## config.mk

```make
export PLATFORM = asap7
export DESIGN_NAME = xgmii_rx_monitor
export DESIGN_NICKNAME = d
export VERILOG_FILES = /design/src/rtl/xgmii_rx_monitor.sv
export SDC_FILE = /design/constraint.sdc
export NUM_CORES = 1
export LEC_CHECK = 0
export BUFFER_PORTS_ARGS = -buffer_cell BUFx2_ASAP7_75t_R
export CORE_MARGIN = 1
export CORE_UTILIZATION = 57
export CORNER = TC
export CTS_BUF_LIST = BUFx16f_ASAP7_75t_R
export CTS_CLUSTER_DIAMETER = 8
export DETAILED_ROUTE_END_ITERATION = 8
export PLACE_DENSITY_LB_ADDON = 0.08
export RECOVER_POWER = 100
export SLEW_MARGIN = 20
export SYNTH_ARGS = -nofsm -noshare
export SYNTH_HDL_FRONTEND = slang
export SYNTH_SLANG_ARGS = --single-unit
```

## constraint.sdc

```tcl
# times in ps, capacitances in fF
create_clock -name clk -period 990 [get_ports clk]
set_input_delay 49.5 -clock clk [delete_from_list [all_inputs] [get_ports clk]]
set_output_delay 49.5 -clock clk [all_outputs]
set_load 1 [all_outputs]
```

## src/rtl/xgmii_rx_monitor.sv

```systemverilog
// Inline XGMII receive monitor: one-cycle passthrough plus /S/ /T/ /E/ parsing
// that produces a per-frame close pulse and saturating frame/byte/error/runt counters.
module xgmii_rx_monitor #(
  parameter int CNT_W   = 32,
  parameter int LEN_W   = 16,
  parameter int MIN_LEN = 64,
  parameter int MAX_LEN = 1518
) (
  input  logic             clk,
  input  logic             reset,
  input  logic [7:0]       in_xgmii_ctrl,
  input  logic [63:0]      in_xgmii_data,
  output logic [7:0]       out_xgmii_ctrl,
  output logic [63:0]      out_xgmii_data,
  output logic             frame_done,
  output logic [LEN_W-1:0] frame_len,
  output logic             frame_err,
  output logic [CNT_W-1:0] frame_count,
  output logic [CNT_W-1:0] byte_count,
  output logic [CNT_W-1:0] err_count,
  output logic [CNT_W-1:0] runt_count
);

  localparam logic [7:0]  CODE_S    = 8'hFB;
  localparam logic [7:0]  CODE_T    = 8'hFD;
  localparam logic [7:0]  CODE_E    = 8'hFE;
  localparam logic [63:0] IDLE_WORD = {8{8'h07}};

  typedef enum logic {IDLE, IN_FRAME} state_t;

  state_t           state;
  logic [LEN_W-1:0] acc;
  logic             err_flag;

  function automatic logic [LEN_W-1:0] len_add(input logic [LEN_W-1:0] a,
                                               input logic [3:0]       b);
    logic [LEN_W:0] s;
    s = {1'b0, a} + (LEN_W+1)'(b);
    return s[LEN_W] ? '1 : s[LEN_W-1:0];
  endfunction

  // Strip the 7 preamble/SFD bytes counted from the /S/ lane onward.
  function automatic logic [LEN_W-1:0] len_of(input logic [LEN_W-1:0] a);
    return (a >= LEN_W'(7)) ? a - LEN_W'(7) : '0;
  endfunction

  function automatic logic [CNT_W-1:0] cnt_add(input logic [CNT_W-1:0] a,
                                               input logic [CNT_W-1:0] b);
    logic [CNT_W:0] s;
    s = {1'b0, a} + {1'b0, b};
    return s[CNT_W] ? '1 : s[CNT_W-1:0];
  endfunction

  // Per-word lane decode.
  logic [7:0]       is_s, is_t, is_e, bad, before_t;
  logic             s_hit, t_hit, bad_hit, e_before;
  logic [2:0]       s_lane, t_lane, bad_lane;
  logic [LEN_W-1:0] t_len, abort_len;
  logic             t_err, restart_after_t, restart_after_abort;

  // NOTE: every always_comb output gets a default first so no path can infer a latch.
  always_comb begin
    is_s     = '0;
    is_t     = '0;
    is_e     = '0;
    s_lane   = '0;
    t_lane   = '0;
    bad_lane = '0;
    for (int i = 0; i < 8; i++) begin
      is_s[i] = in_xgmii_ctrl[i] && (in_xgmii_data[8*i +: 8] == CODE_S);
      is_t[i] = in_xgmii_ctrl[i] && (in_xgmii_data[8*i +: 8] == CODE_T);
      is_e[i] = in_xgmii_ctrl[i] && (in_xgmii_data[8*i +: 8] == CODE_E);
    end
    t_hit = |is_t;
    s_hit = |is_s;
    // Descending scan leaves the lowest matching lane.
    for (int i = 7; i >= 0; i--) begin
      if (is_t[i]) t_lane = 3'(i);
      if (is_s[i]) s_lane = 3'(i);
    end
    before_t = t_hit ? ((8'd1 << t_lane) - 8'd1) : 8'hFF;
    bad      = in_xgmii_ctrl & ~is_t & ~is_e & before_t;
    bad_hit  = |bad;
    for (int i = 7; i >= 0; i--) begin
      if (bad[i]) bad_lane = 3'(i);
    end
    e_before            = |(is_e & before_t);
    t_len               = len_of(len_add(acc, {1'b0, t_lane}));
    t_err               = err_flag | e_before;
    abort_len           = len_of(len_add(acc, {1'b0, bad_lane}));
    restart_after_t     = (t_lane < 3'd4) && is_s[4];
    restart_after_abort = is_s[bad_lane] && ((bad_lane == 3'd0) || (bad_lane == 3'd4));
  end

  // NOTE: sequential state uses non-blocking assignments only, so every register
  // samples the pre-edge values regardless of statement order.
  always_ff @(posedge clk) begin
    if (!reset) begin
      out_xgmii_ctrl <= 8'hFF;
      out_xgmii_data <= IDLE_WORD;
      frame_done     <= 1'b0;
      frame_len      <= '0;
      frame_err      <= 1'b0;
      frame_count    <= '0;
      byte_count     <= '0;
      err_count      <= '0;
      runt_count     <= '0;
      state          <= IDLE;
      acc            <= '0;
      err_flag       <= 1'b0;
    end else begin
      out_xgmii_ctrl <= in_xgmii_ctrl;
      out_xgmii_data <= in_xgmii_data;
      frame_done     <= 1'b0;
      case (state)
        IDLE: begin
          if (s_hit) begin
            if ((s_lane == 3'd0) || (s_lane == 3'd4)) begin
              state    <= IN_FRAME;
              acc      <= (s_lane == 3'd0) ? LEN_W'(7) : LEN_W'(3);
              err_flag <= 1'b0;
            end else begin
              err_count <= cnt_add(err_count, CNT_W'(1));
            end
          end
        end
        IN_FRAME: begin
          if (bad_hit) begin
            frame_done <= 1'b1;
            frame_err  <= 1'b1;
            frame_len  <= abort_len;
            err_count  <= cnt_add(err_count, CNT_W'(1));
            err_flag   <= 1'b0;
            if (restart_after_abort) acc <= (bad_lane == 3'd0) ? LEN_W'(7) : LEN_W'(3);
            else                     state <= IDLE;
          end else if (t_hit) begin
            frame_done <= 1'b1;
            frame_len  <= t_len;
            err_flag   <= 1'b0;
            if (t_err) begin
              frame_err <= 1'b1;
              err_count <= cnt_add(err_count, CNT_W'(1));
            end else if (t_len < LEN_W'(MIN_LEN)) begin
              frame_err  <= 1'b0;
              runt_count <= cnt_add(runt_count, CNT_W'(1));
            end else if (t_len > LEN_W'(MAX_LEN)) begin
              frame_err <= 1'b1;
              err_count <= cnt_add(err_count, CNT_W'(1));
            end else begin
              frame_err   <= 1'b0;
              frame_count <= cnt_add(frame_count, CNT_W'(1));
              byte_count  <= cnt_add(byte_count, CNT_W'(t_len));
            end
            if (restart_after_t) acc   <= LEN_W'(3);
            else                 state <= IDLE;
          end else begin
            acc      <= len_add(acc, 4'd8);
            err_flag <= err_flag | e_before;
          end
        end
        default: state <= IDLE;
      endcase
    end
  end

endmodule

```

==> impl_metrics.ini, run 1 <==
[routing]
ant_nets = 0
drc = 0
routed_wl_mm = 4.851
drt_iter0_markers = 394
drtPass1Iterations = 5
route.vias.total = 16370
avgViaCountPerCell = 7.583
wire_per_inst_um = 2.248

[grt]
track_usage_pct = 12.52
grt_pass1_wl_mm = 7.451
grt.overflow.total = 0
grt_max_degree = 113
grt_pass1_vias = 14670

[cells_and_area]
fin_nets = 2082
fillCellCount = 1996
design_area_sq_um = 239.8
fin_util_pct = 66.56
final_cell_mix = 349 x BUFx2, 280 x INVx1, 235 x DFFHQNx1
layout_commonest_cell = BUFx2
syn_to_final_growth_pct = 14.92
antenna_cells = 0
drive_above_1_share_pct = 43.31
stdcell_count = 2158

[floorplanning]
die_w_um = 21.13
rows = 70
io_pins = 292
start_util_pct = 57.92
coreArea_sq_um = 360.3
die_area_sq_um = 446.6
die_h_um = 21.13

[placement]
io_buffer_count = 291
postPlaceCellArea_sq_um = 228.0
hpwl_mm = 3.734
place_inst = 2074
place_congestion = 0.6187
post-place-ws_ps = 63.64

[critical_path]
critical_path_class = reg2reg
critPathArrivalTime_ps = 995
cp_max_fo = 13
critPathCaptureType = register
required_ps = 1044
cp-start-kind = register

[logic_synthesis]
synth_top_area_share_pct = 32.84
netlist_top_cells_area = DFFHQNx1 33%, XNOR2x2 8.3%, OA21x2 6.8%
netlist_instances = 1723
yosysTopAreaCell = DFFHQNx1
ys_types = 46
syn-cell-area_sq_um = 208.7
avgSynthCellArea_sq_um = 0.1211
syn_nets = 1798
ys_warn_count = 1
seq_area_frac_synth_pct = 32.84
ys_seq_elements = 235

[timing]
slew_headroom_pct = 12.77
finalHoldViolCount = 0
tns_ps = 0
worstMarginPinSlew_ps = 279.1
worst_slack_ps = 49.03
rsz0062_at_grt = false
fin_skew_ps = 8.116
whs_ps = 3.246
min_period_ps = 941.0
fmax_mhz = 1063
timing.final.crit_share_pct = 95.05
maxSlewViolCount = 0
setup_viol = 0

[clock_network]
cts_setup_buffers = 0
cts_buffer_depth = 3
cts_hold_buf = 52
cts_tree = done
cts.reportedPaths.clkPinSlew_ps = 17
cts.repair.resized = 0
cts_root_buf = BUFx16f
worstSkewPairLatency_ps = 73
cts_made_buffers = 17
clkSinkCount = 235
h-tree-depth = 1

[job]
maxCapViolCount = 0

[power]
p_leak_nw = 252.6
finalPower_uw = 586.7
p_per_area_nw_per_um2 = 2447
vdd_drop_max_mv = 1.542

[run_status]
status = completed

[worst_hold_path]
hp-class = in2reg
-- layout make-up --
cell class | instances | area (sq um) | share of cell area [%]
Inverter | 279 | 12.20 | 5.089
Clock buffer | 19 | 6.094 | 2.541
Clock inverter | 11 | 2.377 | 0.9910
Multi-Input combinational cell | 1121 | 120.7 | 50.35
Sequential cell | 235 | 68.53 | 28.57
Timing Repair Buffer | 353 | 25.79 | 10.76
Tap cell | 140 | 4.082 | 1.702
-- cell families after synthesis --
kind of cell / share of synthesized area, %
and+or+nand+nor: 25.92
AOI/OAI and AO/OA: 21.60
buffers and inverters: 9.111
DFF: 32.84
xor gates and xnor gates: 9.299
adders and majority gates: 1.230
-- Yosys cell counts, drive strengths merged --
library cell  number
AO211              4
INV              279
AND2              85
NOR2              58
OR5               25
OA22               2
AOI21             24
AO22               6
AO32              24
AOI22              1
FA                 1
OA221              1
AND4              24
DFFHQN           235
AND5              17
OA211             57
AO21              84
MAJ               18
NAND3             11
NAND2             98
OA222              1
OAI21             36
NOR3               2
OAI22              8
XOR2              13
AO31               2
OR3               98
OR2               53
OR4               48
AOI211             4
OA21             140
XNOR2            108
OA33               2
AND3              56
AOI221             2
AO221              5
OA31               3
BUF               88
-- critical path, stage by stage (launching register included) --
cell and delay (ps):
DFFHQNx1 83, OR5x1 71, OR5x1 68, OR4x1 69
OR2x2 55, NAND2x1 18, AO21x2 24, AOI221x1 49
AND5x1 64, NAND2x1 25, AO21x1 48, AND5x1 58
AND4x1 73, NAND2x1 26, OR4x1 48, OR4x1 45
OR3x1 39, OR3x1 34, AOI21x1 13
-- path summary, 6_finish.rpt --
kind	from	end	slack (ps)	depth (start not counted)
min	in_xgmii_data[56]	out_xgmii_data[56]	3	3
min reg2reg	byte_count[31]	byte_count[31]	58	1
max	acc[4]	runt_count[31]	49	18
max reg2reg	acc[4]	runt_count[31]	49	18
-- layer usage --
| layer | routed length, um | global-route usage, % |
|---|---|---|
| M2 | 1784 | 28.03 |
| M3 | 2393 | 26.14 |
| M4 | 445 | 3.046 |
| M5 | 227 | 3.494 |
| M6 | 0 | 0 |
| M7 | 0 | 0 |
-- flip-flops by register name (all words and copies together), names as in the netlist --
register	flops
acc	15
err_count	32
runt_count	32
byte_count	32
frame_done	1
frame_len	16
out_xgmii_data	64
out_xgmii_ctrl	8
frame_err	1
frame_count	32
state	1
err_flag	1
-- report_power, final --
part	internal, mW	leakage [nW]	switching (mW)
logic	0.0197	189	0.0200
clock network	0.141	11.4	0.120
registers	0.285	51.9	0.00141
Note: power is estimated with default switching activity, not from simulation.
==> run 2: changes to the inputs <==
==> constraint.sdc (replaced) <==
# times in ps, capacitances in fF
create_clock -name clk -period 990 [get_ports clk]
set_input_delay 99 -clock clk [delete_from_list [all_inputs] [get_ports clk]]
set_output_delay 99 -clock clk [all_outputs]
set_load 1 [all_outputs]
==> impl_metrics.ini, run 2 (synthesized netlist as in run 1, its figures left out) <==
[cells_and_area]
register_area_sq_um = 68.53
antenna_cells = 0
largest_register_ffs = 64
multiInputGateArea_sq_um = 120.8
design_area_sq_um = 236.1
syn_to_final_growth_pct = 13.16
drive_above_1_share_pct = 41.88
stdcell_count = 2110
regMostFlops = out_xgmii_data
final_cell_mix = 297 x BUFx2, 281 x INVx1, 235 x DFFHQNx1
layout_commonest_cell = BUFx2
fillCellCount = 2007
fin_nets = 2034

[timing]
setup_viol = 0
tns_ps = 0
min_period_ps = 944.7
fmax_mhz = 1058
finalHoldViolCount = 0
rsz0062_at_grt = false
worstMarginPinSlew_ps = 332.0
maxSlewViolCount = 41
timing.final.crit_share_pct = 95.43
slew_headroom_pct = -3.745
fin_skew_ps = 8.820

[critical_path]
critical_path_class = reg2reg
critPathCaptureType = register
required_ps = 1045
cp-start-kind = register
critPathArrivalTime_ps = 999
cp_max_fo = 17

[clock_network]
cts.reportedPaths.clkPinSlew_ps = 19
cts_tree = done
cts_setup_buffers = 0
cts_buffer_depth = 3
cts_made_buffers = 17
clkSinkCount = 235
h-tree-depth = 1
worstSkewPairLatency_ps = 76
cts_root_buf = BUFx16f

[run_status]
status = finished with violations
violations = slew limit

[power]
p_leak_nw = 249.4
finalPower_uw = 571.2
p_per_area_nw_per_um2 = 2419
vdd_drop_max_mv = 1.408

[floorplanning]
die_area_sq_um = 446.6
die_h_um = 21.13
coreArea_sq_um = 360.3
die_w_um = 21.13
rows = 70
io_pins = 292
start_util_pct = 57.92

[grt]
grt_pass1_wl_mm = 7.384
grt.overflow.total = 0
grt_max_degree = 82
grt_pass1_vias = 14510
track_usage_pct = 12.42

[routing]
routed_wl_mm = 4.773
avgViaCountPerCell = 7.559
drt_iter0_markers = 356
ant_nets = 0
drc = 0
wire_per_inst_um = 2.262
route.vias.total = 15950
drtPass1Iterations = 4

[placement]
postPlaceCellArea_sq_um = 228.4
place_congestion = 0.6146
place_inst = 2080
hpwl_mm = 3.766
io_buffer_count = 291

[worst_hold_path]
hp-class = in2reg

[job]
maxCapViolCount = 0
run 2: cell count changes in the layout (fill, tap and decap cells not counted), sizes merged:
cell and delta:
INV +2, BUF -50
run 2: routing by layer:
layer	global-route usage [%]	part of all wire [%]	routed length (um)	vias to the layer above
M6	0	0	0	0
M3	25.92	49	2346	997
M5	3.333	4.6	220	0
M4	2.788	9.0	431	226
M7	0	0	0	-
M2	28.20	37	1776	8425
M1	-	-	-	6302
run 2: what timing repair did:
action,4_1_cts,5_1_grt
gates resized for setup,0,1
hold buffers,0,0
endpoints found under the setup margin,0,5
run 2: path summary, 6_finish.rpt:
check | startpoint | slack [ps] | end | cells past startpoint
max | acc[7] | 45 | byte_count[0] | 22
min | in_xgmii_data[28] | 46 | out_xgmii_data[28] | 2
max reg2reg | acc[7] | 45 | byte_count[0] | 22
min reg2reg | frame_count[31] | 57 | frame_count[31] | 1
run 2: metrics by stage:
step                hold slack, ps  setup slack (ps)  utilization, %
CTS                          43.79             29.97           65.68
global route                 41.89             14.06           65.54
finish                       46.44             45.26           65.54
floorplan                    54.22             73.58               -
global placement             56.82             43.01           63.41
detailed placement           57.57             24.31           63.41
run 2: power breakdown:
group / internal [mW] / total [mW] / switching, mW / leakage, nW
clock network: 0.129 / 0.249 / 0.120 / 10.7
logic: 0.0171 / 0.0362 / 0.0189 / 187
registers: 0.284 / 0.286 / 0.00141 / 51.9
run 2: final cells by class:
cell class | instances | area share (%)
multi-input combinational | 1121 | 51.15
sequential | 235 | 29.02
timing repair buffer | 305 | 9.465
inverter | 279 | 5.168
clock buffer | 17 | 2.309
tap | 140 | 1.729
clock inverter | 13 | 1.161
run 2: critical path, cell delays in order (launching register included):
cell	delay, ps
DFFHQNx1	76
OR5x1	71
OR5x1	69
OR4x1	69
OR2x2	55
OA21x2	32
OA21x2	22
AO21x1	31
AND5x1	43
AND3x4	53
NOR2x1	25
FAx1	35
OR2x2	31
AO21x1	22
AO221x1	33
AO21x1	30
OA21x2	30
OA31x2	29
AOI211x1	56
BUFx2	46
AO21x1	20
AO21x1	18
AND3x1	24
==> run 3: changes to the inputs <==
--- a/config.mk
+++ b/config.mk
@@ -16,2 +16,3 @@
 export RECOVER_POWER = 100
+export SETUP_SLACK_MARGIN = 5.0
 export SLEW_MARGIN = 20
==> constraint.sdc (replaced) <==
# times in ps, capacitances in fF
create_clock -name clk -period 990 [get_ports clk]
set_input_delay 198 -clock clk [delete_from_list [all_inputs] [get_ports clk]]
set_output_delay 198 -clock clk [all_outputs]
set_load 1 [all_outputs]
==> impl_metrics.ini, run 3 (synthesized netlist as in run 1, its figures left out) <==
[clock_network]
clkSinkCount = 235
cts_root_buf = BUFx16f
cts.reportedPaths.clkPinSlew_ps = 15
cts.repair.resized = 0
worstSkewPairLatency_ps = 73
h-tree-depth = 1
cts_tree = done
cts_buffer_depth = 3
cts_made_buffers = 19
cts_setup_buffers = 0
cts_hold_buf = 0

[cells_and_area]
antenna_cells = 0
final_cell_mix = 303 x BUFx2, 282 x INVx1, 235 x DFFHQNx1
fillCellCount = 1972
largest_register_ffs = 64
layout_commonest_cell = BUFx2
regMostFlops = out_xgmii_data
syn_to_final_growth_pct = 14.20
fin_nets = 2051
drive_above_1_share_pct = 42.51

[critical_path]
cp_max_fo = 10
r2r_cells = 21
critical_path_class = in2reg
critPathCaptureType = register
required_ps = 1044
cp-start-kind = input pin
critPathArrivalTime_ps = 995

[timing]
maxSlewViolCount = 0
worstMarginPinSlew_ps = 294.0
worst_slack_ps = 49.44
fin_skew_ps = 7.760
slew_headroom_pct = 8.117
timing.final.crit_share_pct = 95.01
fmax_mhz = 1063
tns_ps = 0
rsz0062_at_grt = false
finalHoldViolCount = 0
min_period_ps = 940.6
setup_viol = 0

[routing]
drc = 0
drtPass1Iterations = 6
drt_iter0_markers = 337
route.vias.total = 16260
routed_wl_mm = 4.784
ant_nets = 0
wire_per_inst_um = 2.248
avgViaCountPerCell = 7.641

[floorplanning]
start_util_pct = 57.92
io_pins = 292
die_area_sq_um = 446.6
die_w_um = 21.13
die_h_um = 21.13
rows = 70
coreArea_sq_um = 360.3

[worst_hold_path]
hold_depth = 1
hp-class = reg2reg

[grt]
grt_pass1_vias = 14690
grt.overflow.total = 0
grt_max_degree = 88
grt_pass1_wl_mm = 7.413
track_usage_pct = 12.39

[power]
vdd_drop_max_mv = 1.441
p_leak_nw = 253.5
p_per_area_nw_per_um2 = 2487

[run_status]
status = completed

[placement]
hpwl_mm = 3.745
post-place-ws_ps = 2.885
io_buffer_count = 291
place_congestion = 0.5988

[job]
maxCapViolCount = 0
-- run 3: cell types whose count changed in the layout (fill, tap and decap cells not counted), sizes merged --
| cell | change |
|---|---|
| BUF | +17 |
| CKINVDC | -1 |
| INV | +2 |
-- run 3: per-layer routing --
| metal | part of all wire [%] | GRT usage, % | routed length, um |
|---|---|---|---|
| M2 | 37 | 27.91 | 1763 |
| M3 | 49 | 25.79 | 2340 |
| M4 | 9.7 | 3.279 | 464 |
| M5 | 4.5 | 3.154 | 215 |
| M6 | 0 | 0 | 0 |
| M7 | 0 | 0 | 0 |
-- run 3: power by group --
group,switching (mW),internal [mW],total (mW),leakage [nW]
combinational,0.0188,0.0171,0.0362,190
sequential,0.00142,0.285,0.286,51.9
clock,0.127,0.144,0.270,12.0
-- run 3: final cells by class --
class	count	area, sq um	share of cell area, %
Multi-Input combinational cell	1121	121.2	50.86
Tap cell	140	4.082	1.713
Sequential cell	235	68.53	28.75
Inverter	279	12.20	5.121
Timing Repair Buffer	320	23.58	9.892
Clock buffer	19	6.094	2.557
Clock inverter	14	2.639	1.107
-- run 3: worst max-delay path, stage by stage --
cell and delay, ps:
BUFx2 15, AND5x1 53, AND5x1 56, NOR2x1 33, AO31x2 28, OA211x2 52
OR4x1 53, AOI221x1 26, BUFx2 35, AND5x1 71, AO32x1 33, AO21x1 37
AND5x2 47, OA21x2 32, NAND3x1 29, OR3x1 59, OR4x1 47, OR3x1 32
XNOR2x2 29, OA21x2 20
-- run 3: final timing paths --
path | slack [ps] | from | end
worst max-delay path | 49 | in_xgmii_data[3] | frame_count[29]
worst min-delay path | 57 | frame_count[31] | frame_count[31]
worst max register to register | 69 | acc[4] | byte_count[14]
worst min register to register | 57 | frame_count[31] | frame_count[31]
-- run 3: through the flow --
step | power, mW | area [sq um] | instances | util (%) | hold WS, ps
after floorplan | 0.3172 | 209.3 | 1723 | - | 54.22
after global placement | 0.3309 | 230.4 | 2095 | 63.95 | 56.63
after detailed placement | 0.3313 | 230.4 | 2095 | 63.95 | 57.03
after CTS | 0.5957 | 239.1 | 2128 | 66.37 | 57.44
after global routing | 0.6052 | 238.3 | 2128 | 66.15 | 58.99
final | 0.5928 | 238.3 | 2128 | 66.15 | 57.27
